===== config.mk =====
export PLATFORM = asap7
export DESIGN_NAME = regfile_wb_arbiter
export DESIGN_NICKNAME = d
export VERILOG_FILES = /design/src/rtl/regfile_wb_pkg.sv /design/src/rtl/regfile_wb_arbiter_rr_arbiter.sv /design/src/rtl/regfile_wb_arbiter.sv
export SDC_FILE = /design/constraint.sdc
export NUM_CORES = 1
export LEC_CHECK = 0
export ABC_AREA = 1
export BUFFER_PORTS_ARGS = -buffer_cell BUFx2_ASAP7_75t_R
export CAP_MARGIN = 15
export CORE_ASPECT_RATIO = 1.5
export CORE_MARGIN = 0.75
export CORE_UTILIZATION = 50
export CORNER = BC
export CTS_CLUSTER_DIAMETER = 8
export CTS_CLUSTER_SIZE = 16
export DETAILED_ROUTE_END_ITERATION = 16
export HOLD_SLACK_MARGIN = 8.0
export PLACE_DENSITY = 0.84
export SLEW_MARGIN = 20
export SYNTH_ARGS = -nofsm -noshare
export SYNTH_HDL_FRONTEND = slang
export SYNTH_HIERARCHICAL = 1
export SYNTH_MINIMUM_KEEP_SIZE = 0
export SYNTH_SLANG_ARGS = --single-unit

===== constraint.sdc =====
# times in ps, capacitances in fF
create_clock -name clk -period 345 [get_ports clk]
set_clock_uncertainty 15 [all_clocks]
set_input_delay 17.25 -clock clk [delete_from_list [all_inputs] [get_ports clk]]
set_output_delay 17.25 -clock clk [all_outputs]
set_load 1 [all_outputs]

===== src/rtl/regfile_wb_pkg.sv =====
// Shared constants and types for the register-file write-back arbiter.
// Optional feature macro used by the top: WB_ARB_BYPASS_EN.
package regfile_wb_pkg;

   localparam int NUM_REGS_DEF   = 32;
   localparam int DATA_WIDTH_DEF = 64;
   localparam int ADDR_WIDTH_DEF = 5;

   localparam logic [ADDR_WIDTH_DEF-1:0] REG_ZERO = 5'd0;

   // One write-back request: destination register and the value to write.
   typedef struct packed {
      logic [ADDR_WIDTH_DEF-1:0] rd;
      logic [DATA_WIDTH_DEF-1:0] data;
   } wb_req_t;

endpackage


===== src/rtl/regfile_wb_arbiter_rr_arbiter.sv =====
// Generic round-robin arbiter: picks the first set request at or after
// rr_ptr (wrapping), and moves rr_ptr past the winner when advance is high.
module rr_arbiter #(
   parameter  int NUM_REQ = 3,
   localparam int IDX_W   = $clog2(NUM_REQ)
) (
   input  logic               clk,
   input  logic               rst_n,
   input  logic [NUM_REQ-1:0] req,
   input  logic               advance,
   output logic [NUM_REQ-1:0] grant_onehot,
   output logic [IDX_W-1:0]   grant_idx
);

   logic [IDX_W-1:0]   rr_ptr;
   logic [NUM_REQ-1:0] hi_mask;
   logic [NUM_REQ-1:0] req_hi;
   logic [NUM_REQ-1:0] pick_src;
   logic [IDX_W-1:0]   idx_acc [NUM_REQ+1];

   // hi_mask keeps requesters at or above rr_ptr; idx_acc encodes the one-hot grant.
   assign idx_acc[0] = '0;
   for (genvar g = 0; g < NUM_REQ; g++) begin : g_bit
      assign hi_mask[g]   = (IDX_W'(g) >= rr_ptr);
      assign idx_acc[g+1] = idx_acc[g] | (grant_onehot[g] ? IDX_W'(g) : '0);
   end

   // Requests above the pointer win; otherwise the search wraps to the bottom.
   assign req_hi       = req & hi_mask;
   assign pick_src     = (|req_hi) ? req_hi : req;
   assign grant_onehot = pick_src & (~pick_src + NUM_REQ'(1));
   assign grant_idx    = idx_acc[NUM_REQ];

   // Pointer moves to the requester after the winner on every accepted transfer.
   always_ff @(posedge clk or negedge rst_n) begin
      if (!rst_n) begin
         rr_ptr <= '0;
      end else if (advance) begin
         rr_ptr <= (grant_idx == IDX_W'(NUM_REQ-1)) ? '0 : grant_idx + IDX_W'(1);
      end
   end

endmodule


===== src/rtl/regfile_wb_arbiter.sv =====
// Write-back arbiter sharing the register file's single write port among
// NUM_REQ execution units. Round-robin grant, registered write port, writes
// to x0 are consumed but never reach the register file.
// Optional macro WB_ARB_BYPASS_EN adds a combinational read-forwarding path.
//
// Handshake: a transfer from requester i happens on a rising edge where
// req_valid[i] && req_ready[i]. A requester holds valid, rd and data stable
// until accepted. req_ready depends combinationally on req_valid; req_valid
// must never depend on req_ready.
module regfile_wb_arbiter
   import regfile_wb_pkg::*;
#(
   parameter  int NUM_REQ    = 3,
   parameter  int NUM_REGS   = NUM_REGS_DEF,
   parameter  int DATA_WIDTH = DATA_WIDTH_DEF,
   localparam int ADDR_WIDTH = $clog2(NUM_REGS),
   localparam int GRANT_W    = $clog2(NUM_REQ)
) (
   input  logic                          clk,
   input  logic                          rst_n,
   input  logic [NUM_REQ-1:0]            req_valid,
   output logic [NUM_REQ-1:0]            req_ready,
   input  logic [NUM_REQ*ADDR_WIDTH-1:0] req_rd,
   input  logic [NUM_REQ*DATA_WIDTH-1:0] req_data,
   output logic                          reg_write,
   output logic [ADDR_WIDTH-1:0]         write_register,
   output logic [DATA_WIDTH-1:0]         write_data,
`ifdef WB_ARB_BYPASS_EN
   input  logic [ADDR_WIDTH-1:0]         read_register1,
   input  logic [ADDR_WIDTH-1:0]         read_register2,
   input  logic [DATA_WIDTH-1:0]         rf_read_data1,
   input  logic [DATA_WIDTH-1:0]         rf_read_data2,
   output logic [DATA_WIDTH-1:0]         fwd_data1,
   output logic [DATA_WIDTH-1:0]         fwd_data2,
`endif
   output logic [GRANT_W-1:0]            grant_id
);

   logic [NUM_REQ-1:0]    grant_onehot;
   logic [GRANT_W-1:0]    grant_idx;
   logic                  xfer;
   logic [ADDR_WIDTH-1:0] rd_arr   [NUM_REQ];
   logic [DATA_WIDTH-1:0] data_arr [NUM_REQ];
   logic [ADDR_WIDTH-1:0] sel_rd;
   logic [DATA_WIDTH-1:0] sel_data;

   // Split the packed request buses into per-requester entries.
   for (genvar g = 0; g < NUM_REQ; g++) begin : g_unpack
      assign rd_arr[g]   = req_rd[g*ADDR_WIDTH +: ADDR_WIDTH];
      assign data_arr[g] = req_data[g*DATA_WIDTH +: DATA_WIDTH];
   end

   rr_arbiter #(
      .NUM_REQ (NUM_REQ)
   ) u_arb (
      .clk          (clk),
      .rst_n        (rst_n),
      .req          (req_valid),
      .advance      (xfer),
      .grant_onehot (grant_onehot),
      .grant_idx    (grant_idx)
   );

   // Ready is held low during reset so nothing is consumed that will be lost.
   assign req_ready = grant_onehot & {NUM_REQ{rst_n}};
   assign xfer      = |req_ready;
   assign sel_rd    = rd_arr[grant_idx];
   assign sel_data  = data_arr[grant_idx];

   // Output stage: capture the winner each transfer; enable only for non-x0 targets.
   always_ff @(posedge clk or negedge rst_n) begin
      if (!rst_n) begin
         reg_write      <= 1'b0;
         write_register <= '0;
         write_data     <= '0;
         grant_id       <= '0;
      end else if (xfer) begin
         reg_write      <= (sel_rd != ADDR_WIDTH'(REG_ZERO));
         write_register <= sel_rd;
         write_data     <= sel_data;
         grant_id       <= grant_idx;
      end else begin
         reg_write      <= 1'b0;
      end
   end

`ifdef WB_ARB_BYPASS_EN
   // Forward the in-flight write to readers of the same non-zero register.
   assign fwd_data1 = (reg_write && (write_register == read_register1) &&
                       (read_register1 != '0)) ? write_data : rf_read_data1;
   assign fwd_data2 = (reg_write && (write_register == read_register2) &&
                       (read_register2 != '0)) ? write_data : rf_read_data2;
`endif

endmodule

===== asap7_excerpts/config.mk =====
# From asap7/config.mk (excerpt)
# The design's config.mk overrides what is set with ?=.
export DONT_USE_CELLS          = *x1p*_ASAP7* *xp*_ASAP7*
export DONT_USE_CELLS          += SDF* ICG*
export IO_PLACER_H             ?= M4
export IO_PLACER_V             ?= M5
export PLACE_DENSITY ?= 0.60
export MIN_ROUTING_LAYER       ?= M2
export MIN_CLK_ROUTING_LAYER   ?= M4
export MAX_ROUTING_LAYER       ?= M7

===== asap7_excerpts/tech.lef =====
# From asap7/lef/asap7_tech_1x_201209.lef (excerpt)
LAYER M1
  TYPE ROUTING ;
  DIRECTION VERTICAL ;
  PITCH 0.036 ;
  WIDTH 0.018 ;
END M1
LAYER M2
  TYPE ROUTING ;
  DIRECTION HORIZONTAL ;
  WIDTH 0.018 ;
  PITCH 0.045 0.036 ;
END M2
LAYER M3
  TYPE ROUTING ;
  DIRECTION VERTICAL ;
  PITCH 0.036 ;
  WIDTH 0.018 ;
END M3
LAYER M4
  TYPE ROUTING ;
  DIRECTION HORIZONTAL ;
  PITCH 0.048 ;
  WIDTH 0.024 ;
END M4
LAYER M5
  TYPE ROUTING ;
  DIRECTION VERTICAL ;
  PITCH 0.048 ;
  WIDTH 0.024 ;
END M5
LAYER M6
  TYPE ROUTING ;
  DIRECTION HORIZONTAL ;
  PITCH 0.064 ;
  WIDTH 0.032 ;
END M6
LAYER M7
  TYPE ROUTING ;
  DIRECTION VERTICAL ;
  PITCH 0.064 ;
  WIDTH 0.032 ;
  TYPE ROUTING ;
  DIRECTION VERTICAL ;
END M7
# From asap7/lef/asap7sc7p5t_28_R_1x_220121a.lef (excerpt)
SITE asap7sc7p5t
  CLASS CORE ;
  SIZE 0.054 BY 0.270 ;
END asap7sc7p5t

===== asap7_excerpts/setRC.tcl =====
# From asap7/setRC.tcl (excerpt)
# kohm/um and fF/um, for estimates until the routed wires are extracted.
set_layer_rc -layer M2 -resistance 4.62311E-02 -capacitance 1.84542E-01
set_layer_rc -layer M3 -resistance 3.63251E-02 -capacitance 1.53955E-01
set_layer_rc -layer M4 -resistance 2.03083E-02 -capacitance 1.89434E-01
set_layer_rc -layer M5 -resistance 1.93005E-02 -capacitance 1.71593E-01
set_layer_rc -layer M6 -resistance 1.18619E-02 -capacitance 1.76146E-01
set_layer_rc -layer M7 -resistance 1.25311E-02 -capacitance 1.47030E-01
set_wire_rc -signal -resistance 3.23151E-02 -capacitance 1.73323E-01
set_wire_rc -clock -resistance 5.13971E-02 -capacitance 1.44549E-01

===== asap7_excerpts/cells.lib =====
/* An excerpt, not the whole library; the values are those that the flow read. Cells: for some kinds
   of gate, the type with the most total area after synthesis of the first run. Some cells of the
   worst setup path after synthesis of the first run are included. Delay tables are given for some
   arcs of that path, cut to the rows and columns near its slews and loads. The other tables are
   samples, cut to their first index points. All files have the units and conditions of the first.
   Everything else is left out. */
/* asap7/lib/NLDM/asap7sc7p5t_INVBUF_RVT_FF_nldm_220122.lib.gz */
library (asap7sc7p5t_INVBUF_RVT_FF_nldm_211120) {
  delay_model : table_lookup;
  capacitive_load_unit (1,ff);
  leakage_power_unit : "1pW";
  time_unit : "1ps";
  voltage_unit : "1V";
  nom_temperature : 0;
  nom_voltage : 0.77;
  operating_conditions (PVT_0P77V_0C) {
    process : 1;
    temperature : 0;
    voltage : 0.77;
  }
  lu_table_template (delay_template_7x7_x1) {
    variable_1 : input_net_transition;
    variable_2 : total_output_net_capacitance;
  }
  cell (BUFx2_ASAP7_75t_R) {
    area : 0.0729;
    pin (Y) {
      direction : output;
      function : "A";
      timing () {
        related_pin : "A";
        timing_sense : positive_unate;
        timing_type : combinational;
        cell_fall (delay_template_7x7_x1) {
          index_1 ("5, 10, 20");
          index_2 ("1.44, 2.88");
          values ( \
            "13.3951, 15.6055", \
            "15.033, 17.2451", \
            "18.1586, 20.3794" \
          );
        }
      }
    }
    pin (A) {
      direction : input;
      capacitance : 0.577042;
    }
  }
  cell (INVx1_ASAP7_75t_R) {
    area : 0.04374;
    leakage_power () {
      value : 32.6162;
    }
    pin (Y) {
      direction : output;
      function : "!A";
    }
    pin (A) {
      direction : input;
      capacitance : 0.683716;
    }
  }
  cell (INVx3_ASAP7_75t_R) {
    area : 0.0729;
    pin (Y) {
      direction : output;
      function : "!A";
      timing () {
        related_pin : "A";
        timing_sense : negative_unate;
        timing_type : combinational;
        cell_rise (delay_template_7x7_x1) {
          index_1 ("20, 40, 80");
          index_2 ("2.88, 5.76");
          values ( \
            "9.47072, 13.0249", \
            "12.661, 17.4437", \
            "17.0005, 23.4641" \
          );
        }
      }
    }
    pin (A) {
      direction : input;
      capacitance : 1.95945;
    }
  }
}
/* asap7/lib/NLDM/asap7sc7p5t_OA_RVT_FF_nldm_211120.lib.gz */
library (asap7sc7p5t_OA_RVT_FF_nldm_211120) {
  power_lut_template (power_template_7x7_x1) {
    variable_1 : input_transition_time;
    variable_2 : total_output_net_capacitance;
  }
  cell (OAI21x1_ASAP7_75t_R) {
    area : 0.11664;
    leakage_power () {
      value : 91.5746;
    }
    pin (Y) {
      direction : output;
      function : "(!A1 * !A2) + (!B)";
      internal_power () {
        related_pin : "B";
        when : "(!A1 * A2)";
        rise_power (power_template_7x7_x1) {
          index_1 ("5, 10");
          index_2 ("0.72, 1.44");
          values ( \
            "0.448331, 0.457", \
            "0.437945, 0.443176" \
          );
        }
      }
    }
    pin (A1) {
      direction : input;
      capacitance : 1.23921;
    }
    pin (A2) {
      direction : input;
      capacitance : 1.07892;
    }
    pin (B) {
      direction : input;
      capacitance : 1.37889;
    }
  }
}
/* asap7/lib/NLDM/asap7sc7p5t_SIMPLE_RVT_FF_nldm_211120.lib.gz */
library (asap7sc7p5t_SIMPLE_RVT_FF_nldm_250407) {
  lu_table_template (delay_template_7x7) {
    variable_1 : input_net_transition;
    variable_2 : total_output_net_capacitance;
  }
  cell (AND2x2_ASAP7_75t_R) {
    area : 0.08748;
    cell_leakage_power : 91.3895;
    leakage_power () {
      value : 91.3895;
    }
    pin (Y) {
      direction : output;
      function : "(A * B)";
    }
    pin (A) {
      direction : input;
      capacitance : 0.565527;
    }
    pin (B) {
      direction : input;
      capacitance : 0.577011;
    }
  }
  cell (NAND2x2_ASAP7_75t_R) {
    area : 0.1458;
    pin (Y) {
      direction : output;
      function : "(!A) + (!B)";
      timing () {
        related_pin : "B";
        timing_sense : negative_unate;
        timing_type : combinational;
        cell_fall (delay_template_7x7) {
          index_1 ("5, 10, 20, 40");
          index_2 ("1.44, 2.88");
          values ( \
            "5.19586, 6.74077", \
            "6.33679, 8.18775", \
            "7.66387, 10.1078", \
            "9.16517, 12.4305" \
          );
        }
      }
    }
    pin (A) {
      direction : input;
      capacitance : 2.09909;
    }
    pin (B) {
      direction : input;
      capacitance : 2.22176;
    }
  }
  cell (NOR2x2_ASAP7_75t_R) {
    area : 0.1458;
    pin (Y) {
      direction : output;
      function : "(!A * !B)";
      timing () {
        related_pin : "B";
        timing_sense : negative_unate;
        timing_type : combinational;
        cell_fall (delay_template_7x7) {
          index_1 ("10, 20, 40");
          index_2 ("1.44, 2.88, 5.76");
          values ( \
            "7.20706, 9.18673, 12.7118", \
            "8.93499, 11.553, 15.7468", \
            "11.2469, 14.6501, 20.1329" \
          );
        }
      }
    }
    pin (A) {
      direction : input;
      capacitance : 2.10831;
    }
    pin (B) {
      direction : input;
      capacitance : 2.22658;
    }
  }
}
/* asap7/lib/NLDM/asap7sc7p5t_SEQ_RVT_FF_nldm_220123.lib */
library (asap7sc7p5t_SEQ_RVT_FF_nldm_220123) {
  power_lut_template (passive_power_template_7x1) {
    variable_1 : input_transition_time;
  }
  cell (DFFASRHQNx1_ASAP7_75t_R) {
    area : 0.37908;
    leakage_power () {
      value : 190.671;
    }
    pin (QN) {
      direction : output;
      function : "IQN";
    }
    pin (CLK) {
      direction : input;
      capacitance : 0.503152;
      internal_power () {
        when : "(!D * !RESETN * !SETN * !QN)";
        rise_power (passive_power_template_7x1) {
          index_1 ("5, 10");
          values ( \
            "0.3345, 0.32966" \
          );
        }
      }
    }
    pin (D) {
      direction : input;
      capacitance : 0.623429;
    }
    pin (RESETN) {
      direction : input;
      capacitance : 0.802909;
    }
    pin (SETN) {
      direction : input;
      capacitance : 1.16446;
    }
    ff (IQN,IQNN) {
      clear : "!SETN";
      clocked_on : "CLK";
      next_state : "!D";
      preset : "!RESETN";
    }
  }
}

# The excerpt's cells in the synthesized netlist of the first run
[synth_cell_usage] lib_cell="DFFASRHQNx1" n=74 area_um2=28.052
[synth_cell_usage] lib_cell="OAI21x1" n=122 area_um2=14.230
[synth_cell_usage] lib_cell="AND2x2" n=96 area_um2=8.398
[synth_cell_usage] lib_cell="INVx1" n=94 area_um2=4.112
[synth_cell_usage] lib_cell="BUFx2" n=28 area_um2=2.041
[synth_cell_usage] lib_cell="NAND2x2" n=3 area_um2=0.437
[synth_cell_usage] lib_cell="NOR2x2" n=3 area_um2=0.437
[synth_cell_usage] lib_cell="INVx3" n=3 area_um2=0.219
[synth_cell_usage] lib_cell="other types (19)" n=227 area_um2=22.949
[synth_cell_usage] lib_cell="all cells" n=650 area_um2=80.875

# Worst setup path after synthesis of the first run, arc by arc
# No wires, ideal clock.
[synth_launch] path_kind="flip-flop to flip-flop" launch_clock_arrival_ps=0.0
[synth_path_arcs] lib_cell="DFFASRHQNx1" pins="CLK->QN" edges="rise->fall" in_slew_ps=0.0 load_fF=3.05 arc_delay_ps=45.8
[synth_path_arcs] lib_cell="INVx3" pins="A->Y" edges="fall->rise" in_slew_ps=27.6 load_fF=4.72 arc_delay_ps=13.3
[synth_path_arcs] lib_cell="NOR2x2" pins="B->Y" edges="rise->fall" in_slew_ps=16.2 load_fF=1.24 arc_delay_ps=7.9
[synth_path_arcs] lib_cell="AOI21x1" pins="A1->Y" edges="fall->rise" in_slew_ps=14.3 load_fF=4.96 arc_delay_ps=20.2
[synth_path_arcs] lib_cell="AOI21x1" pins="A2->Y" edges="rise->fall" in_slew_ps=33.6 load_fF=1.78 arc_delay_ps=12.4
[synth_path_arcs] lib_cell="AND2x2" pins="A->Y" edges="fall->fall" in_slew_ps=16.4 load_fF=1.27 arc_delay_ps=18.3
[synth_path_arcs] lib_cell="BUFx2" pins="A->Y" edges="fall->fall" in_slew_ps=7.1 load_fF=1.09 arc_delay_ps=13.6
[synth_path_arcs] lib_cell="AND2x4" pins="B->Y" edges="fall->fall" in_slew_ps=6.2 load_fF=3.22 arc_delay_ps=14.1
[synth_path_arcs] lib_cell="NOR2x2" pins="B->Y" edges="fall->rise" in_slew_ps=7.5 load_fF=2.22 arc_delay_ps=7.9
[synth_path_arcs] lib_cell="NAND2x2" pins="B->Y" edges="rise->fall" in_slew_ps=10.5 load_fF=2.60 arc_delay_ps=7.9
[synth_path_arcs] lib_cell="BUFx12f" pins="A->Y" edges="fall->fall" in_slew_ps=10.9 load_fF=13.04 arc_delay_ps=16.3
[synth_path_arcs] lib_cell="BUFx12f" pins="A->Y" edges="fall->fall" in_slew_ps=10.1 load_fF=11.21 arc_delay_ps=15.6
[synth_path_arcs] lib_cell="BUFx6f" pins="A->Y" edges="fall->fall" in_slew_ps=9.2 load_fF=13.40 arc_delay_ps=18.3
[synth_path_arcs] lib_cell="OR2x2" pins="B->Y" edges="fall->fall" in_slew_ps=14.8 load_fF=1.38 arc_delay_ps=19.1
[synth_path_arcs] lib_cell="OAI21x1" pins="B->Y" edges="fall->rise" in_slew_ps=8.5 load_fF=0.62 arc_delay_ps=5.2
[synth_path_end] arrival_ps=235.8 t_required_ps=314.8 setup_slack_ps=79.1

==> results of run 1 <==
[kinds of logic after synthesis]
group | Yosys count | synth area share (%)
other | 2 | 0.108
buffers and inverters | 151 | 12.0
AND/OR/NAND/NOR | 190 | 21.6
AO/OA/AOI/OAI | 233 | 31.6
flip-flops | 74 | 34.7
[critical path: cells and delay by family (launching register included)]
family,cells,cell delay (ps)
flops,1,50
buf+inv,4,78
compound gates,4,56
simple gates,5,87
[registers in the layout, indices dropped and copies added (netlist names)]
register,count
u_arb/rr_ptr,2
grant_id,2
write_data,64
write_register,5
reg_write,1
[worst max path at each step]
stage | slack [ps] | start | to
2_1_floorplan | 79 | u_arb/rr_ptr[1] | u_arb/rr_ptr[0]
3_3_place_gp | 41 | u_arb/rr_ptr[1] | reg_write
3_5_place_dp | 39 | u_arb/rr_ptr[1] | reg_write
4_1_cts | 20 | u_arb/rr_ptr[1] | write_data[56]
5_1_grt | -2 | u_arb/rr_ptr[1] | write_data[60]
6_report | 7 | u_arb/rr_ptr[1] | write_data[60]
[what timing repair did]
| item | 4_1_cts | 5_1_grt |
|---|---|---|
| endpoints found under the setup margin | 0 | 11 |
| hold endpoints to repair | 146 | 36 |
| resized for setup | 0 | 1 |
| setup buffers | 0 | 2 |
| hold buffers | 221 | 168 |
[metrics by stage]
stage,setup slack [ps],hold slack (ps),TNS [ps],instances
2_1_floorplan,79.1,-14.7,0,722
3_3_place_gp,41.4,22.8,0,1086
3_5_place_dp,38.6,23.0,0,1086
4_1_cts,19.9,-20.1,0,1322
5_1_grt,-1.76,8.92,-3.62,1492
6_report,7.27,9.29,0,1492
[cell type report]
cell class                      instances  area, um2
Timing Repair Buffer                  693       51.4
Inverter                               99       4.52
Tap cell                              114       3.32
Clock inverter                          1     0.0729
Clock buffer                           14       1.71
Multi-Input combinational cell        423       43.0
Fill cell                             506       24.2
Tie cell                               74       3.24
Sequential cell                        74       28.1
[placed cells by master, fill, tap and decap left out, types with 4 or more instances in the layout]
master	n
BUFx2_ASAP7_75t_R	677
OAI21x1_ASAP7_75t_R	122
OA21x2_ASAP7_75t_R	98
AND2x2_ASAP7_75t_R	96
INVx1_ASAP7_75t_R	94
DFFASRHQNx1_ASAP7_75t_R	74
TIEHIx1_ASAP7_75t_R	74
AND3x1_ASAP7_75t_R	47
NAND2x1_ASAP7_75t_R	19
NOR2x1_ASAP7_75t_R	14
BUFx3_ASAP7_75t_R	12
BUFx4_ASAP7_75t_R	9
AO21x1_ASAP7_75t_R	7
BUFx6f_ASAP7_75t_R	5
NAND3x1_ASAP7_75t_R	4
[where the power goes]
group | internal, mW | switching (mW) | leakage (nW)
Sequential | 0.535 | 0.133 | 8.53
Combinational | 0.751 | 0.620 | 65.7
Clock | 0.123 | 0.115 | 1.43
Total | 1.41 | 0.868 | 75.7
[per-layer routing]
metal,vias to the layer above,track usage [%]
M1,3460,-
M2,4661,27.3
M3,886,30.9
M4,228,3.65
M5,0,5.44
M6,0,0
M7,-,0
==> results.txt, run 1 <==
The run finished with clean final reports. The startpoint identified for the worst register-to-register timing path is u_arb/rr_ptr[1]. For the M3 routed wirelength, the log shows 1570 um. For the number of top-level pins, the log shows 287.

Port buffering added 286 buffers. The most used flip-flop cell after synthesis is DFFASRHQNx1_ASAP7_75t_R. The post-route total power came out at 2.28 mW. The net count of the finished layout is 1,586. The logs give 105 um2 for the total placed instance area and 47 ps for the later-pin clock latency in the skew report.

The count of nets left with antenna violations once routing finished came out at 0. The tool flagged a number of max-cap violations equal to 0. The setup check on the worst reg-to-reg path leaves a slack of 7 ps. For the pin with the worst max-slew slack, the measured transition is 126 ps. The hold violation count in the final report is 0, and the wire length on M2 is 728 um. The data arrival time of the critical path is 357 ps. The fraction of synthesized cell area taken by the top area cell type is 34.7%. For the summed area of non-filler cells in the final layout, the log shows 135 um2. The per-instance average area after synthesis is 0.124 um2. The distinct cell type count of the synthesized netlist was 27.

Derived from the worst setup path, the maximum achievable clock frequency is 2960 MHz. The run gives 3590 um as the first-pass GRT wire length. For the worst flop-to-flop path, the logic depth is 13. The count of state elements after synthesis was 74. For this run, the number of Yosys warnings is 33. The number of global-route vias before repair is 7,992. VDD sags by at most 0.00782 V. For this configuration, the core starts out at a cell density of 50.7%. The maximum single-stage delay on the critical path came out at 50 ps.

Walking the worst path, the cells encountered are INVx3 -> NOR2x2 -> AOI21x1 -> AOI21x1 -> AND2x2 -> AND2x4 -> NOR2x2 -> NAND2x2 -> BUFx6f -> OAI21x1 -> BUFx2 -> OAI21x1 -> BUFx2. The final critical path takes up 97.9% of the cycle. The final-report max-slew violation count is 0. Counting along the longest clock path gives a buffer depth of 2. Sorting the synthesized cells by how often they occur yields OAI21x1_ASAP7_75t_R (122), OA21x2_ASAP7_75t_R (98), AND2x2_ASAP7_75t_R (96), INVx1_ASAP7_75t_R (94), DFFASRHQNx1_ASAP7_75t_R (74). Cells fill 84.8% of the core in the end.

In the routed design, unresolved DRC markers number 0. The first detailed-routing pass ran for 4 iterations. The instance count along the most critical hold path works out to 6.

STA classifies the critical path endpoint as a flip-flop. Required arrival time at the worst endpoint: 364 ps. The highest fanout seen on the critical path works out to 47. Leading area contributor after synthesis: DFFASRHQNx1_ASAP7_75t_R. For this run, the total global-route usage over all layers was measured as 13.8%.

The die boundary width is 11.9 um, and the number of H-tree branching levels is 3. The via count normalized by instance count is 6.19. In this run the worst hold path is classified as in2reg.

TritonCTS built the clock tree. The worst setup path is launched from a flip-flop. Measured against its own limit, the worst slew margin works out to 60.7%.

The sink of the worst hold path was write_data[32]. In this run, CTS created clock tree buffers numbering 9. Synthesis produced 650 cells. Setup violations remaining at the end of the flow were counted as 0. The fraction of registers with async set or reset after synthesis works out to 100%.

The library cell with the highest instance count after synthesis was OAI21x1_ASAP7_75t_R. Power spread over the standard cell area amounts to 16,800 mW/mm2. The floorplan has 57 rows. The post-layout minimum cycle time came out at 338 ps.

The tools report the master cell of the clock root buffer as BUFx4_ASAP7_75t_R. Destination of the worst register-to-register timing path: write_data[60]. The die covers 203 um2. The highest routing layer actually used was M5. For this block, the via count after detailed routing is 9,235. CTS saw 74 sinks. In this run the static leakage power is 75.7 nW.

In this run, the number of DRC markers left after iteration 0 of detailed routing was 207. The wire-length estimate of the detail-placed layout is 1570 um. For the M4 layer wire length in the routed design, the log shows 363 um. For this design, the slowest cell found on the critical path is DFFASRHQNx1_ASAP7_75t_R. The average wire per cell in the routed design works out to 1.92 um. The clock-pin slew reported for the worst setup and hold paths after clock tree synthesis came out at 17 ps. The tools report the total wirelength of the detailed-routed design as 2870 um.

The synthesis-to-layout area growth is 67.4%, and the maximum number of pins on one net before global-route repair is 54. The tools report the weighted congestion at the end of routability-driven global placement as 0.556. The remaining global-route overflow came out at 0.

Sequential cell area fraction in the yosys report: 34.7%. By area the synthesized netlist is led by DFFASRHQNx1_ASAP7_75t_R (35%), OAI21x1_ASAP7_75t_R (18%), OA21x2_ASAP7_75t_R (12%). The cell area that synthesis handed to floorplanning was 80.9 um2.

The repair_antennas step left the layout with diodes totalling 0. The core region is 160 um2. The worst hold path startpoint is req_data[96]. Cells with a size suffix above 1 make up 66.5% of the layout. Measured along the y axis, the die boundary spans 17.1 um. The kind of critical path is reg2reg.
Power figures use the tool's default switching activity.
==> run 2, diff against run 1 <==
--- a/config.mk
+++ b/config.mk
@@ -13,10 +13,11 @@
 export CORE_UTILIZATION = 50
 export CORNER = BC
 export CTS_CLUSTER_DIAMETER = 8
-export CTS_CLUSTER_SIZE = 16
+export CTS_CLUSTER_SIZE = 30
 export DETAILED_ROUTE_END_ITERATION = 16
 export HOLD_SLACK_MARGIN = 8.0
 export PLACE_DENSITY = 0.84
+export RECOVER_POWER = 50
 export SLEW_MARGIN = 20
 export SYNTH_ARGS = -nofsm -noshare
 export SYNTH_HDL_FRONTEND = slang
==> run 2 against run 1 <==
Maximum frequency about the same. Sequential power about the same. Final area about the same. Hold slack about the same. Final cell count unchanged. Via count about the same. Setup slack worse by 0.11 ps. Clock power about the same. Sequential cell count unchanged. Combinational power about the same. Total power about the same. Sequential share of layout area about the same.
==> results.txt, run 2 (synthesis gave the netlist of run 1 again) <==
The flow ran to the end, and the final reports show no timing, DRC or antenna violations. Hold violation count in the final report: 0 (unchanged). The register containing the most flip-flops in the final layout was write_data (unchanged). The number of H-tree branching levels was 3 (unchanged); the count of input and output buffers was 286 (unchanged). The post-placement cell count is 1,086 (unchanged). The run gives 364 ps (about the same) as the required arrival time at the worst endpoint. For the remaining global-route overflow, the log shows 0 (unchanged). The tools report the reg-to-reg critical path startpoint as u_arb/rr_ptr[1] (unchanged). The number of diodes was 0 (unchanged). The kind of start point of the critical path was a flip-flop (unchanged). First-pass GRT wire length: 3590 um (unchanged). The number of rows created at floorplan came out at 57 (unchanged). Top flop regs: write_data x64, write_register x5 (unchanged). For the later-pin clock latency in the skew report, the log shows 47 ps (about the same). The utilization after layout was 84.8% (about the same); the summed area of non-filler cells in the final layout was 135 um2 (about the same).

The total wirelength of the detailed-routed design was 2870 um (about the same); the average wire per cell in the routed design was 1.92 um (about the same). The share of final-layout standard cells stronger than drive strength 1 works out to 66.5% (unchanged). The via count normalized by instance count is 6.19 (about the same). The tools report the peak clock frequency supported by timing as 2960 MHz (about the same).

Number of global-route vias before repair: 7,992 (unchanged). For the number of iterations in the first detailed-routing pass, the log shows 4 (unchanged). The CTS buffer count was 9 (unchanged). Kind of critical path: reg2reg (unchanged). The path class of the lowest-slack min-delay path was in2reg (unchanged). TritonCTS built the clock tree. Floorplan die height: 17.1 um (unchanged). The setup slack of the worst register-to-register path was 7 ps (about the same); the final setup TNS was 0 ps (unchanged).

The run gives 49.4% (was 60.7%) as the worst slew slack as a fraction of its limit. Launch point of the critical path: u_arb/rr_ptr[1] (unchanged). The die boundary width was 11.9 um (unchanged); the number of nets at the end of the flow was 1,586 (unchanged). The logic depth of the worst register-to-register path was 13 (unchanged); the initial core utilization was 50.7% (unchanged). The HPWL after detailed placement was 1570 um (unchanged); the post-detailed-route count of antenna-violating nets was 0 (unchanged).

The tools report the number of remaining DRC errors as 0 (unchanged). The highest fanout seen on the critical path was 47 (unchanged); the final-report setup violation count was 0 (unchanged). The number of max-cap violations is 0 (unchanged), and the maximum number of pins on one net before global-route repair is 54 (unchanged). The tools report the number of filler cells placed in the layout as 508 (was 506). The standard cell core area is 160 um2 (unchanged). The run gives 75.7 nW (about the same) as the static power due to leakage. The tools report the data arrival time of the critical path as 357 ps (about the same). The commonest non-fill, non-tap cell in the layout was BUFx2_ASAP7_75t_R (unchanged). Commonest cells after routing, fill and taps aside: BUFx2_ASAP7_75t_R (679), OAI21x1_ASAP7_75t_R (122), OA21x2_ASAP7_75t_R (98) (was BUFx2_ASAP7_75t_R (677), OAI21x1_ASAP7_75t_R (122), OA21x2_ASAP7_75t_R (98)). The logs give 287 (unchanged) for the number of top-level pins and 9,231 (was 9,235) for the routed via count.

The run gives 0.556 (unchanged) as the weighted congestion at the end of routability-driven global placement. The logs give 105 um2 (unchanged) for the total placed instance area and 203 um2 (unchanged) for the full die area. The total power density per cell area is 16,800 mW/mm2 (about the same), and the synthesis-to-layout area growth is 67.4% (about the same).

The clock-pin slew reported for the worst setup and hold paths after clock tree synthesis is 17 ps (about the same), and the actual slew at the worst max-slew pin is 162 ps (was 126 ps). The tools report the maximum ir drop on the vdd rail as 0.00782 V (about the same). Capturing instance or port of the critical path: write_data[60] (unchanged). Final cycle utilization of the critical path: 97.9% (about the same).

The tools report the worst-case clock buffer depth as 2 (unchanged). Final-report max-slew violation count: 0 (unchanged). The flip-flop count of the largest register, all copies and words added was 64 (unchanged); the clock sink total was 74 (unchanged). The tools report the destination of the worst register-to-register timing path as write_data[60] (unchanged). The logs give 1,492 (unchanged) for the filler-free cell count of the finished design and 195 (was 207) for the first-iteration detailed-routing DRC count. The endpoint type of the worst setup path was a flip-flop (unchanged).

The master cell of the clock root buffer was BUFx4_ASAP7_75t_R (unchanged). The post-layout minimum cycle time was 338 ps (about the same). The tools report the total routing usage reported by global routing as 13.8% (unchanged).
-- run 2: final cells by class --
cell class	instances	area (um2)	area share, %
timing repair buffer	693	51.4	38.0
multi-input combinational	423	43.0	31.8
sequential	74	28.1	20.7
inverter	99	4.52	3.34
tap	114	3.32	2.46
tie	74	3.24	2.39
clock buffer	14	1.71	1.26
clock inverter	1	0.0729	0.0539
-- run 2: timing repair --
item	4_1_cts	5_1_grt
resized for setup	0	1
endpoints found under the setup margin	0	11
endpoints found under the hold margin	146	36
setup buffers	0	2
hold buffers	221	168
-- run 2: report_power, final --
group	leakage [nW]	switching, mW	internal [mW]
Sequential	8.53	0.133	0.535
Clock	1.43	0.115	0.123
Combinational	65.7	0.620	0.750
Total	75.7	0.867	1.41
-- run 2: worst min-delay path by stage --
| stage | cells after the start | startpoint | to |
|---|---|---|---|
| 2_1_floorplan | 0 | rst_n | grant_id[0] |
| 3_3_place_gp | 1 | write_data[11] | write_data[11] |
| 3_5_place_dp | 1 | write_data[40] | write_data[40] |
| 4_1_cts | 4 | req_data[182] | write_data[54] |
| 5_1_grt | 6 | req_data[96] | write_data[32] |
| 6_report | 6 | req_data[96] | write_data[32] |
-- run 2: layer usage --
layer | global-route usage, % | up-vias | routed length [um]
M1 | - | 3460 | -
M2 | 27.3 | 4673 | 731
M3 | 30.9 | 872 | 1570
M4 | 3.65 | 226 | 364
M5 | 5.44 | 0 | 204
M6 | 0 | 0 | 0
M7 | 0 | - | 0
-- run 2: metrics by stage --
| stage | power (mW) | setup WS [ps] | hold WS, ps |
|---|---|---|---|
| after floorplan | 1.42 | 79.1 | -14.7 |
| after global placement | 1.67 | 41.4 | 22.8 |
| after detailed placement | 1.68 | 38.6 | 23.0 |
| after CTS | 2.09 | 19.9 | -20.1 |
| after global routing | 2.34 | -1.76 | 8.92 |
| final | 2.28 | 7.16 | 9.29 |
-- run 2: critical path: stages (launching register included) --
cell and delay (ps):
DFFASRHQNx1_ASAP7_75t_R 50, INVx3_ASAP7_75t_R 12, NOR2x2_ASAP7_75t_R 9, AOI21x1_ASAP7_75t_R 18, AOI21x1_ASAP7_75t_R 14, AND2x2_ASAP7_75t_R 30, AND2x4_ASAP7_75t_R 21, NOR2x2_ASAP7_75t_R 8
NAND2x2_ASAP7_75t_R 20, BUFx6f_ASAP7_75t_R 30, OAI21x1_ASAP7_75t_R 19, BUFx2_ASAP7_75t_R 20, OAI21x1_ASAP7_75t_R 5, BUFx2_ASAP7_75t_R 17
==> run 3, diff against run 2 <==
--- a/config.mk
+++ b/config.mk
@@ -10,17 +10,15 @@
 export CAP_MARGIN = 15
 export CORE_ASPECT_RATIO = 1.5
 export CORE_MARGIN = 0.75
-export CORE_UTILIZATION = 50
+export CORE_UTILIZATION = 49
 export CORNER = BC
 export CTS_CLUSTER_DIAMETER = 8
 export CTS_CLUSTER_SIZE = 30
 export DETAILED_ROUTE_END_ITERATION = 16
 export HOLD_SLACK_MARGIN = 8.0
-export PLACE_DENSITY = 0.84
+export PLACE_DENSITY = 0.83
 export RECOVER_POWER = 50
 export SLEW_MARGIN = 20
 export SYNTH_ARGS = -nofsm -noshare
 export SYNTH_HDL_FRONTEND = slang
-export SYNTH_HIERARCHICAL = 1
-export SYNTH_MINIMUM_KEEP_SIZE = 0
 export SYNTH_SLANG_ARGS = --single-unit
==> run 3 against run 2 <==
Utilization up 0.52 points. Sequential power down 43%. Register-to-register slack better by 2 ps. Total power down 43%. First-iteration DRC count down 24%. Synthesized cell count down 10%. Non-clock buffer count up 55. Final cell count down 0.40%. Via count up 2.0%. Sequential share of layout area down 0.40 points. Largest power group unchanged. Critical path depth down 2.
==> results.txt, run 3 <==
The post-CTS repair timing setup buffer count was 0 (unchanged). The wire length on M2 was 776 um (was 731 um); the final setup TNS was 0 ps (unchanged). The setup slack of the worst register-to-register path is 9 ps (was 7 ps), and the sequential cell area fraction in the yosys report is 34.9% (was 34.7%).

The final-report max-slew violation count is 0 (unchanged). Kind of critical path: reg2reg (unchanged). The flip-flop count of the largest register, all copies and words added works out to 64 (unchanged). The number of warnings printed during yosys synthesis is 1 (was 33). The share of final-layout standard cells stronger than drive strength 1 was 57.1% (was 66.5%). The tools report the kind of start point of the critical path as a flip-flop (unchanged).

For the hold violation count in the final report, the log shows 0 (unchanged). The tools report the static power due to leakage as 71.7 nW (was 75.7 nW). The fraction of registers with async set or reset after synthesis is 100% (unchanged). The slowest stage cell on the critical path is DFFASRHQNx1_ASAP7_75t_R (unchanged). The clock-pin slew reported for the worst setup and hold paths after clock tree synthesis is 20 ps (was 17 ps). Cell-by-cell listing of the critical path: INVx3 -> NOR2x2 -> AOI21x1 -> NOR2x2 -> INVx4 -> BUFx6f -> OAI21x1 -> BUFx2 -> OAI22x1 -> BUFx2 -> BUFx2 (was INVx3 -> NOR2x2 -> AOI21x1 -> AOI21x1 -> AND2x2 -> AND2x4 -> NOR2x2 -> NAND2x2 -> BUFx6f -> OAI21x1 -> BUFx2 -> OAI21x1 -> BUFx2).

The run gives 525 (was 508) as the number of filler cells placed in the layout. For the total wirelength of the detailed-routed design, the log shows 3080 um (was 2870 um). The count of input and output buffers is 286 (unchanged). The tools report the gate count of the mapped netlist as 583 (was 650).

The maximum single-stage delay on the critical path came out at 56 ps (was 50 ps). The endpoint type of the worst setup path was a flip-flop (unchanged). Worst slew slack as a fraction of its limit: 43.7% (was 49.4%). TritonCTS built the clock tree. The maximum ir drop on the vdd rail came out at 0.00387 V (was 0.00782 V). The sink of the worst hold path is write_data[35] (was write_data[32]). The number of iterations in the first detailed-routing pass was 4 (unchanged). The number of top-level pins was 287 (unchanged). The fraction of synthesized cell area taken by the top area cell type is 34.9% (was 34.7%), and the setup slack at placement is 68.4 ps (was 38.6 ps). The post-layout minimum cycle time was 336 ps (was 338 ps). Commonest cells after routing, fill and taps aside: BUFx2_ASAP7_75t_R (730), NAND2x1_ASAP7_75t_R (143), INVx1_ASAP7_75t_R (79) (was BUFx2_ASAP7_75t_R (679), OAI21x1_ASAP7_75t_R (122), OA21x2_ASAP7_75t_R (98)). The first-pass GRT wire length was 3590 um (unchanged); the routed via count was 9,412 (was 9,231). The die boundary width is 11.9 um (about the same). The synthesis-to-layout area growth is 71.6% (was 67.4%). M3 routed wirelength: 1740 um (was 1570 um).

The flow ran to the end, and the final reports show no timing, DRC or antenna violations. The instance count along the most critical hold path works out to 6 (unchanged). The average wire per cell in the routed design came out at 2.07 um (was 1.92 um). The logs give 79.4 um2 (was 80.9 um2) for the combined area of all synthesized cells and 203 um2 (about the same) for the full die area. The run gives 85.3% (was 84.8%) as the utilization after layout. Master cell of the clock root buffer: BUFx4_ASAP7_75t_R (unchanged). The number of max-cap violations was 0 (unchanged); the floorplan die height was 17.1 um (about the same). The clock sink total is 73 (was 74). Top flop regs: write_data x64, write_register x5, grant_id x2 (was write_data x64, write_register x5).

The register containing the most flip-flops in the final layout was write_data (unchanged). The M4 layer wire length in the routed design came out at 331 um (was 364 um). Worst hold path startpoint: req_data[99] (was req_data[96]).

The standard cell core area was 160 um2 (unchanged); the number of diodes was 0 (unchanged). The per-instance average area after synthesis came out at 0.136 um2 (was 0.124 um2). The initial core utilization was 49.7% (was 50.7%); the quantity of gates resized following cts was 0 (unchanged). The number of H-tree branching levels is 3 (unchanged), and the highest fanout seen on the critical path is 38 (was 47). The path class of the lowest-slack min-delay path is in2reg (unchanged). Peak clock frequency supported by timing: 2980 MHz (was 2960 MHz). The weighted congestion at the end of routability-driven global placement is 0.560 (was 0.556), and the final cycle utilization of the critical path is 97.3% (was 97.9%). The number of global-route vias before repair was 7,986 (was 7,992); the count of state elements after synthesis was 73 (was 74). Commonest non-fill, non-tap cell in the layout: BUFx2_ASAP7_75t_R (unchanged). The total power density per cell area is 9490 mW/mm2 (was 16,800 mW/mm2), and the data arrival time of the critical path is 356 ps (was 357 ps). The reg-to-reg critical path startpoint was u_arb.rr_ptr[0] (was u_arb/rr_ptr[1]). Setup repair after global routing left no endpoint under its margin.

The library cell with the highest instance count after synthesis is NAND2x1_ASAP7_75t_R (was OAI21x1_ASAP7_75t_R). The leading area contributor after synthesis was DFFASRHQNx1_ASAP7_75t_R (unchanged). Number of nets at the end of the flow: 1,581 (was 1,586). Most numerous cell types in the synthesized netlist: NAND2x1_ASAP7_75t_R (143), INVx1_ASAP7_75t_R (79), DFFASRHQNx1_ASAP7_75t_R (73), OAI21x1_ASAP7_75t_R (71), OAI22x1_ASAP7_75t_R (64) (was OAI21x1_ASAP7_75t_R (122), OA21x2_ASAP7_75t_R (98), AND2x2_ASAP7_75t_R (96), INVx1_ASAP7_75t_R (94), DFFASRHQNx1_ASAP7_75t_R (74)). For the worst-case setup margin in the final layout, the log shows 9.32 ps (was 7.16 ps). For the post-detailed-route count of antenna-violating nets, the log shows 0 (unchanged). The run gives 149 (was 195) as the first-iteration detailed-routing DRC count.

The run gives 57 (unchanged) as the number of rows created at floorplan. Actual slew at the worst max-slew pin: 180 ps (was 162 ps). The number of buffer and inverter stages on the critical path was 6 (was 4). The logs give 48 ps (was 47 ps) for the later-pin clock latency in the skew report and 76 (was 54) for the maximum number of pins on one net before global-route repair.

The tools report the distinct cell type count of the synthesized netlist as 23 (was 27). For the required arrival time at the worst endpoint, the log shows 365 ps (was 364 ps). The worst-case clock buffer depth came out at 2 (unchanged). Biggest area contributors in the synthesized netlist: DFFASRHQNx1_ASAP7_75t_R (35%), NAND2x1_ASAP7_75t_R (16%), OAI22x1_ASAP7_75t_R (12%) (was DFFASRHQNx1_ASAP7_75t_R (35%), OAI21x1_ASAP7_75t_R (18%), OA21x2_ASAP7_75t_R (12%)). The final-report setup violation count came out at 0 (unchanged). For the number of remaining DRC errors, the log shows 0 (unchanged).

The destination of the worst register-to-register timing path was write_data[22] (was write_data[60]). The most common flop cell mapped by yosys was DFFASRHQNx1_ASAP7_75t_R (unchanged). The CTS buffer count is 9 (unchanged), and the total routing usage reported by global routing is 14.0% (was 13.8%). In this design, the critical path's most frequently occurring cell is BUFx2_ASAP7_75t_R. The remaining global-route overflow came out at 0 (unchanged). Largest delay contributor family on the critical path: buffers and inverters (was simple AND/OR/NAND/NOR gates). The via count normalized by instance count came out at 6.33 (was 6.19). The logic depth of the worst register-to-register path was 11 (was 13). The HPWL after detailed placement was 1580 um (was 1570 um).
run 3: changes by cell type after synthesis, moves of 11 or more:
| cell | change |
|---|---|
| AND2x2_ASAP7_75t_R | -96 |
| AND3x1_ASAP7_75t_R | +11 |
| BUFx2_ASAP7_75t_R | -21 |
| INVx1_ASAP7_75t_R | -15 |
| NAND2x1_ASAP7_75t_R | +124 |
| OA21x2_ASAP7_75t_R | -95 |
| OAI21x1_ASAP7_75t_R | -51 |
| OAI22x1_ASAP7_75t_R | +62 |
run 3: how the worst max path moves through the flow:
stage                               start        endpoint  slack (ps)  depth (start not counted)
after floorplan           u_arb.rr_ptr[0]   write_data[0]         110                          9
after global placement    u_arb.rr_ptr[0]  write_data[40]          72                          8
after detailed placement  u_arb.rr_ptr[0]  write_data[41]          68                          8
after CTS                 u_arb.rr_ptr[0]  write_data[24]          38                         10
after global routing      u_arb.rr_ptr[0]  write_data[22]           4                         11
final                     u_arb.rr_ptr[0]  write_data[22]           9                         11
run 3: timing repair:
item                       4_1_cts  5_1_grt
setup endpoints to repair        0        0
hold endpoints to repair       146      146
hold buffers                   212      230
run 3: kinds of logic (layout without fill, tap and decap cells):
family                 after synthesis  count (layout)  share of synthesized area (%)
AO/OA/AOI/OAI                      150             150                           24.0
buffers and inverters              127             844                           13.3
flip-flops                          73              73                           34.9
other                                1              73                         0.0551
AND/OR/NAND/NOR                    232             232                           27.7
run 3: per-stage QoR:
stage               instance area, um2  hold slack, ps  total power [mW]  instances
global placement                   102            17.7             0.822       1030
floorplan                         82.5           -14.7             0.694        655
global route                       136            7.50              1.32       1486
detailed placement                 102            18.0             0.825       1030
finish                             136            7.17              1.29       1486
CTS                                119           -32.3              1.15       1256
run 3: final cells by class:
type                            instances  area (um2)  area share, %
Timing Repair Buffer                  748        55.4           40.7
Clock buffer                           13        1.69           1.24
Inverter                               82        3.69           2.71
Multi-Input combinational cell        382        41.1           30.2
Sequential cell                        73        27.7           20.3
Tap cell                              114        3.32           2.44
Clock inverter                          1      0.0875         0.0642
Tie cell                               73        3.19           2.34
run 3: per-layer routing:
layer	share of wire, %	GRT usage (%)
M6	0	0
M4	11	3.91
M5	7.7	7.92
M2	25	25.1
M7	0	0
M3	56	31.2
run 3: tightest hold or removal path, delay by kind of cell:
family / cells / cell delay (ps)
compound gates: 1 / 6
simple gates: 2 / 24
buf+inv: 3 / 37
run 3: power breakdown:
| part | total (mW) | leakage (nW) | switching (mW) | internal [mW] |
|---|---|---|---|---|
| Combinational | 0.668 | 61.8 | 0.308 | 0.360 |
| Clock | 0.244 | 1.48 | 0.118 | 0.126 |
| Sequential | 0.380 | 8.41 | 0.0489 | 0.331 |
